[config.mk]
export PLATFORM = asap7
export DESIGN_NAME = yd_wb_arb
export DESIGN_NICKNAME = d
export VERILOG_FILES = /design/src/rtl/yd_wb_arb.sv
export SDC_FILE = /design/constraint.sdc
export NUM_CORES = 1
export LEC_CHECK = 0
export ABC_CLOCK_PERIOD_IN_PS = 1874
export CAP_MARGIN = 20
export CORE_MARGIN = 2.5
export CORE_UTILIZATION = 60
export CORNER = WC
export DETAILED_ROUTE_END_ITERATION = 10
export DONT_BUFFER_PORTS = 1
export PLACE_DENSITY = 0.78
export SETUP_SLACK_MARGIN = 50.0
export SYNTH_ARGS = -nofsm -noshare
export SYNTH_HDL_FRONTEND = slang
export SYNTH_SLANG_ARGS = --single-unit
[constraint.sdc]
# times in ps, capacitances in fF
create_clock -name clk -period 1874 [get_ports clk]
set_clock_uncertainty 5 [all_clocks]
set_input_delay 93.7 -clock clk [delete_from_list [all_inputs] [get_ports clk]]
set_output_delay 93.7 -clock clk [all_outputs]
set_load 1 [all_outputs]
[src/rtl/yd_wb_arb.sv]
// yd_wb_arb: shares two register-file write ports among three writeback
// requesters, never issuing two writes to the same register in one cycle.
module yd_wb_arb #(
    parameter int DW    = 16,
    parameter int AW    = 4,
    parameter int RR_EN = 1,
    parameter int CW    = 8
) (
    input  logic          clk,
    input  logic          rst,
    input  logic          hold,
    input  logic          r0_v,
    input  logic [AW-1:0] r0_addr,
    input  logic [DW-1:0] r0_data,
    output logic          r0_rdy,
    input  logic          r1_v,
    input  logic [AW-1:0] r1_addr,
    input  logic [DW-1:0] r1_data,
    output logic          r1_rdy,
    input  logic          r2_v,
    input  logic [AW-1:0] r2_addr,
    input  logic [DW-1:0] r2_data,
    output logic          r2_rdy,
    output logic          we0,
    output logic [AW-1:0] waddr0,
    output logic [DW-1:0] din0,
    output logic          we1,
    output logic [AW-1:0] waddr1,
    output logic [DW-1:0] din1,
    output logic [CW-1:0] conf_cnt
);

    logic [2:0]    v;
    logic [AW-1:0] addr [3];
    logic [DW-1:0] data [3];
    logic [2:0]    cand;
    logic [2:0]    zero;
    logic [2:0]    rdy;
    logic [1:0]    ord [3];
    logic [1:0]    ptr;
    logic          act;
    logic          g0_v;
    logic          g1_v;
    logic [1:0]    g0_i;
    logic [1:0]    g1_i;
    logic          conf;
    logic [1:0]    last;
    logic [1:0]    nxt;

    assign v       = {r2_v, r1_v, r0_v};
    assign addr[0] = r0_addr;
    assign addr[1] = r1_addr;
    assign addr[2] = r2_addr;
    assign data[0] = r0_data;
    assign data[1] = r1_data;
    assign data[2] = r2_data;
    assign act     = !rst && !hold;

    always_comb begin
        for (int i = 0; i < 3; i++) begin
            zero[i] = v[i] && (addr[i] == '0);
            cand[i] = v[i] && (addr[i] != '0);
        end
    end

    // Scan order starts at ptr and wraps modulo 3.
    always_comb begin
        if (RR_EN != 0) begin
            ord[0] = ptr;
            ord[1] = (ptr == 2'd2) ? 2'd0 : ptr + 2'd1;
            ord[2] = (ptr == 2'd0) ? 2'd2 : ptr - 2'd1;
        end else begin
            ord[0] = 2'd0;
            ord[1] = 2'd1;
            ord[2] = 2'd2;
        end
    end

    always_comb begin
        g0_v = 1'b0;
        g1_v = 1'b0;
        g0_i = 2'd0;
        g1_i = 2'd0;
        conf = 1'b0;
        for (int k = 0; k < 3; k++) begin
            if (cand[ord[k]]) begin
                if (!g0_v) begin
                    g0_v = 1'b1;
                    g0_i = ord[k];
                end else if (addr[ord[k]] == addr[g0_i]) begin
                    conf = 1'b1;
                end else if (!g1_v) begin
                    g1_v = 1'b1;
                    g1_i = ord[k];
                end
            end
        end
    end

    always_comb begin
        for (int i = 0; i < 3; i++) begin
            rdy[i] = act && (zero[i]
                     || (g0_v && g0_i == 2'(i))
                     || (g1_v && g1_i == 2'(i)));
        end
    end

    assign r0_rdy = rdy[0];
    assign r1_rdy = rdy[1];
    assign r2_rdy = rdy[2];

    assign last = g1_v ? g1_i : g0_i;
    assign nxt  = (last == 2'd2) ? 2'd0 : last + 2'd1;

    always_ff @(posedge clk) begin
        if (rst) begin
            we0      <= 1'b0;
            waddr0   <= '0;
            din0     <= '0;
            we1      <= 1'b0;
            waddr1   <= '0;
            din1     <= '0;
            ptr      <= 2'd0;
            conf_cnt <= '0;
        end else begin
            we0 <= act && g0_v;
            we1 <= act && g1_v;
            if (act && g0_v) begin
                waddr0 <= addr[g0_i];
                din0   <= data[g0_i];
            end
            if (act && g1_v) begin
                waddr1 <= addr[g1_i];
                din1   <= data[g1_i];
            end
            if (act && g0_v && RR_EN != 0) begin
                ptr <= nxt;
            end
            if (act && conf && conf_cnt != '1) begin
                conf_cnt <= conf_cnt + 1'b1;
            end
        end
    end

endmodule

==> results by group, run 1 <==
Outcome
  • Status: finished, final reports clean

Die
  • Number of core rows: 37
  • Core Box Area: a little over 100 um^2
  • Starting density of the core: slightly above 60%
  • Die area: around 230 um^2
  • Die Span X: approximately 15 um
  • Die H: about 15 um
  • I/O pins: between 100 and 150

Clocking
  • H-tree depth: 2
  • CTS Buf Count: 5
  • Post-CTS Setup Bufs: 0
  • Post-CTS Hold Buffers: 1
  • Resized Gates After CTS: 0
  • CTS Buffer Depth: 2
  • Clock-pin slew on the worst setup and hold paths: ~84 ps
  • Clock Tree Root: BUFx2
  • Num Clock Sinks: 52
  • Clock latency at the later pin of the worst-skew pair: roughly 93 ps
  • CTS tree: built

Detailed routing
  • WL M3: between 700 and 800 um
  • WL/cell: about 2.7 um
  • WL M4: 313 um
  • Max layer used: M6
  • Post-route DRC: 0
  • Initial DRT Pass Iterations: 4
  • Vias per inst: around 8.4
  • DRT M2 WL: 530 um
  • Routed Antenna Nets: 0
  • Initial DRC count: around 180
  • WL final: 1.72 mm
  • Vias: around 5300

Finish
  • Commonest non-fill, non-tap cell in the layout: INVx1
  • Nets: 616
  • Fraction of layout cells with a size suffix above 1: 22.7%
  • Multi-input gate area: roughly 41 um^2
  • # diodes: 0
  • Commonest cells after routing, fill and taps aside: INVx1, DFFHQNx1, AO21x1
  • # fillers: between 500 and 600
  • P&R area growth vs syn: 0.663%
  • Reg area: about 15 um^2

STA
  • Final Hold Fails: 0
  • Period minus WS final: around 1100 ps
  • Fin Hold WS: roughly 2.8 ps
  • Final worst path period share: around 60%
  • Pins Over Slew Limit: 0
  • Post-route setup TNS: 0 ps
  • RSZ-0062 raised after global routing: false
  • Relative slew slack: approximately 25%
  • Slew @ Worst Pin: 239 ps
  • Fmax: between 0.8 and 0.9 GHz
  • Post-route setup slack: ~760 ps
  • Setup Viol. Count Final: 0

Pwr
  • Static leakage: roughly 690 nW
  • Tot Pwr: around 0.00015 W
  • Power Density: between 2000 and 2500 nW/um^2
  • Maximum vdd drop: roughly 1300 uV

Worst setup path
  • CP Data Arrival Time: ~1000 ps
  • CP Capture Type: output port
  • Crit Path Class: reg2out
  • CP startpoint kind: flip-flop
  • CP required: 1775 ps
  • Crit path cell chain: BUFx2 > INVx1 > AND4x1 > NAND2x1 > OA211x2 > OR4x1 > OA21x2 > AO211x2 > NAND2x1 > OA21x2
  • Crit path largest cell delay: about 160 ps
  • Max stage delay cell, worst path: AND4x1
  • Critical Path Fanout Max: 24

Synthesis
  • Simple-Gate Fraction of Synth Area: 29.0%
  • Synth unique cells: 37
  • Leading area contributor after synthesis: DFFHQNx1
  • #FFs+latches synth: 52
  • Seq/Total Area, Yosys: between 20% and 30%
  • Post-Syn Nets: 644
  • Main combinational cell family by area after synthesis: compound AO/OA/AOI/OAI gates
  • Yosys warnings: 1
  • Mapped Cells: around 580
  • Yosys top cell area share: about a quarter
  • Adder-Cell Fraction of Synth Area: 0%
  • Xor and xnor area share after synthesis: 2.51%
  • Avg Inst Size Synth: 0.110 um^2
  • Mapped cell area: roughly 64 um^2
  • Post-synthesis compound-gate area fraction: 32.1%
  • Area contributors post-synth: DFFHQNx1, AO21x1, INVx1

Global routing
  • All-Layer GR Usage: under 10%
  • First-pass GRT wire length: between 2 and 3 mm
  • Congestion Overflow GR: 0
  • Vias in the first global route: 4688
  • Largest net degree at the start of global routing: 34

Hold path
  • Hold Crit Class: in2reg

Run
  • Max cap viols: 0

Placement
  • Placer Congestion: about 0.58
  • Input/output buffers: 0
  • Setup slack after placement: approximately 830 ps
  • DP HPWL: about 1.3 mm
-- power by group --
group          internal [W]   total, W  switching [W]  leakage [nW]
logic             0.0000415  0.0000898      0.0000478           532
registers         0.0000370  0.0000413     0.00000415           139
clock network    0.00000851  0.0000176     0.00000904          20.8
-- critical path, delay by kind of cell (launching register included) --
kind	cells	cell delay (ps)
DFF	1	88
and+or+nand+nor	4	374
buffers and inverters	2	209
AOI/OAI and AO/OA	4	244
-- worst paths after layout --
path                                  from         to  slack (ps)  depth (start not counted)
worst max-delay path                ptr[1]     r2_rdy         761                         10
worst min-delay path            r2_addr[3]  waddr0[3]           3                          3
worst max register to register      ptr[1]  waddr1[3]         811                         11
worst min register to register     din0[8]    din0[8]          70                          1
-- layer usage --
metal | up-vias | track usage, %
M7 | - | 0
M6 | 0 | 0.235
M5 | 6 | 3.77
M4 | 95 | 4.97
M3 | 525 | 15.2
M2 | 2701 | 17.4
M1 | 1948 | -
-- kinds of logic after synthesis --
logic type             after synthesis
AND/OR/NAND/NOR                    201
AO/OA/AOI/OAI                      173
buffers and inverters              142
flip-flops                          52
XOR/XNOR                            10
-- state kept, by name, indices dropped and copies added, names as in the netlist --
name / count
waddr1: 4
din1: 16
ptr: 2
conf_cnt: 8
we0: 1
we1: 1
waddr0: 4
din0: 16
-- synth_stat cells, drive strengths merged --
cell	count
OAI21	14
OA31	3
NAND2	47
AND4	25
AO221	24
AND5	1
OR2	3
AO211	1
XNOR2	6
OAI22	13
AOI211	5
OR5	2
AO32	6
AOI22	1
OR4	17
AND3	16
AO31	1
OR3	13
INV	97
AND2	38
DFFHQN	52
NOR2	37
OA221	1
OA21	16
OA211	30
XOR2	4
AOI21	6
BUF	45
AO21	52
NOR3	2
-- through the flow --
stage / instance area [um^2] / util (%) / std cells
3_5_place_dp: 62.6 / 61.1 / 613
2_1_floorplan: 63.8 / - / 578
5_1_grt: 64.3 / 62.7 / 625
3_3_place_gp: 62.6 / 61.1 / 613
6_report: 64.3 / 62.7 / 625
4_1_cts: 64.0 / 62.5 / 622
-- cell type report --
type	count	share of cell area [%]
multi-input cells	384	63.2
repair buffers	10	1.13
flip-flops and latches	52	23.6
clock buffers	7	1.57
well taps	74	3.36
inverters	97	6.65
clock inverters	1	0.499
Power figures use the tool's default switching activity.
==> run 2: changes to the inputs <==
Settings changed: ABC_CLOCK_PERIOD_IN_PS 1874 to 1050.
Clock period 1874 ps to 1050 ps, I/O delays scaled along.
==> run 2 against run 1 <==
  * Clock power increased by 23%
  * Global-route usage rose by 0.44 points
  * Setup slack worse by 620 ps
  * Cell count is 13% higher
  * Largest cell class unchanged
  * Power rose by 80%
  * Combinational power rose by 90%
  * Routed wire length rose by 6.4%
  * First-iteration DRC count rose by 32%
  * Largest power group unchanged
  * Final area increased by 8.1%
  * Core utilization up 5.1 points
  * Sequential cell count did not move
==> results by group, run 2 (same netlist as run 1, synthesis figures left out) <==
Outcome
  • Status: finished, final reports clean

Die
  • Starting density of the core: 62.3%
  • Die Span X: roughly 15 um
  • Core Box Area: around 100 um^2
  • Die H: about 15 um
  • Die area: 235 um^2
  • Number of core rows: 37
  • I/O pins: about 120

Worst setup path
  • CP required: approximately 1000 ps
  • Crit Path Class: reg2out
  • Buffers & Inverters on Critical Path: 2
  • Critical Path Fanout Max: 28
  • CP startpoint kind: flip-flop
  • CP Capture Type: output port
  • Crit path largest cell delay: about 120 ps
  • Crit path cell chain: BUFx2 > NAND2x1 > OA21x2 > AOI21x1 > OA211x2 > OR4x1 > OA21x2 > AO211x2 > NAND2x1 > BUFx2 > OA21x2
  • CP delay by family, top: compound AO/OA/AOI/OAI gates
  • Max stage delay cell, worst path: DFFHQNx1
  • CP Data Arrival Time: 855 ps
  • Most numerous cell on the critical path: OA21x2

Run
  • Max cap viols: 0

Detailed routing
  • Post-route DRC: 0
  • Initial DRC count: between 200 and 250
  • Routed Antenna Nets: 0
  • WL/cell: between 2 and 3 um
  • Initial DRT Pass Iterations: 4
  • WL final: ~1.8 mm
  • Vias: 5654
  • WL M3: approximately 810 um
  • WL M4: between 200 and 300 um
  • DRT M2 WL: around 600 um
  • Vias per inst: 8.01

Finish
  • Top flop regs: din0 x16, din1 x16, conf_cnt x8
  • # diodes: 0
  • Nets: about 700
  • Commonest cells after routing, fill and taps aside: BUFx2, INVx1, DFFHQNx1
  • Fraction of layout cells with a size suffix above 1: between 30% and 40%
  • Non-filler cells, final: between 700 and 800
  • Commonest non-fill, non-tap cell in the layout: BUFx2
  • Fin util: 67.8%
  • P&R area growth vs syn: 8.82%

STA
  • Final Hold Fails: 0
  • Post-route setup TNS: 0 ps
  • Period minus WS final: about 910 ps
  • Relative slew slack: between 30% and 40%
  • Slew @ Worst Pin: about 210 ps
  • RSZ-0062 raised after global routing: false
  • Fmax: around 1.1 GHz
  • Setup Viol. Count Final: 0
  • Pins Over Slew Limit: 0
  • Final worst path period share: between 80 and 90%
  • Post-route setup slack: 138 ps

Global routing
  • M2 usage: 19.0%
  • Vias in the first global route: 5053
  • GR peak layer: M2
  • M4 global-route usage: around 4.2%
  • First-pass GRT wire length: 2.68 mm
  • M3 global-route usage: 16.8%
  • Congestion Overflow GR: 0
  • All-Layer GR Usage: 8.85%
  • Largest net degree at the start of global routing: 31

Placement
  • Setup slack after placement: about 200 ps
  • Input/output buffers: 0
  • Placed Cells: about 600
  • DP HPWL: about 1.3 mm
  • Placer Congestion: a little under 0.6

Clocking
  • Num Clock Sinks: 52
  • CTS tree: built
  • Resized Gates After CTS: 0
  • Post-CTS Hold Buffers: approximately 70
  • H-tree depth: 2
  • Post-CTS Setup Bufs: 0
  • Clock-pin slew on the worst setup and hold paths: approximately 84 ps
  • CTS Buf Count: 5
  • Clock Tree Root: BUFx2
  • CTS Buffer Depth: 2
  • Clock latency at the later pin of the worst-skew pair: 92 ps

Hold path
  • Hold Crit Class: in2reg

Pwr
  • Logic gate share of total power: about 64%
  • Maximum vdd drop: ~2100 uV
  • Clock power frac: between 8 and 9%
  • P_int: approximately 0.00015 W
  • Switching pwr: ~0.00011 W
  • Flop pwr share: between 20% and 30%
  • Static leakage: about 770 nW
  • Sw Share: between 40% and 50%
  • Power Density: 3840 nW/um^2
==> run 2: power by group through the flow <==
stage / combinational, W / sequential (W) / clock [W]
2_1_floorplan: 0.000152 / 0.0000749 / 0
3_3_place_gp: 0.000157 / 0.0000759 / 0
3_5_place_dp: 0.000158 / 0.0000759 / 0
4_1_cts: 0.000168 / 0.0000740 / 0.0000215
5_1_grt: 0.000179 / 0.0000749 / 0.0000226
6_report: 0.000171 / 0.0000742 / 0.0000216
==> run 2: cell type report <==
class / instances / area (um^2)
multi-input cells: 384 / 40.6
fillers: 539 / 33.0
flip-flops and latches: 52 / 15.2
repair buffers: 91 / 6.63
inverters: 97 / 4.27
well taps: 74 / 2.16
clock buffers: 6 / 0.437
clock inverters: 2 / 0.190
==> run 2: metal layers <==
| metal | part of all wire [%] | vias to the layer above |
|---|---|---|
| M1 | - | 2110 |
| M2 | 33 | 2967 |
| M3 | 44 | 497 |
| M4 | 16 | 80 |
| M5 | 6.7 | 0 |
| M6 | 0 | 0 |
| M7 | 0 | - |
==> run 2: worst paths after layout <==
check,from,to,slack [ps],cells past startpoint
worst max-delay path,ptr[0],r2_rdy,138,11
worst min-delay path,r2_addr[3],waddr1[3],2,3
worst min register to register,din0[1],din0[1],70,1
worst max register to register,ptr[0],din1[6],140,14
==> run 2: tightest hold or removal path, stage by stage <==
cell and delay (ps):
BUFx2 27, AND4x1 23, AO221x1 31
==> run 2: per-stage QoR <==
| step | cell area [um^2] | power (W) | hold WS [ps] |
|---|---|---|---|
| finish | 69.5 | 0.000267 | 1.58 |
| global route | 69.5 | 0.000276 | 0.320 |
| CTS | 68.4 | 0.000264 | 0.0893 |
| detailed placement | 62.8 | 0.000234 | 44.4 |
| global placement | 62.8 | 0.000232 | 44.0 |
| floorplan | 63.8 | 0.000226 | 69.1 |
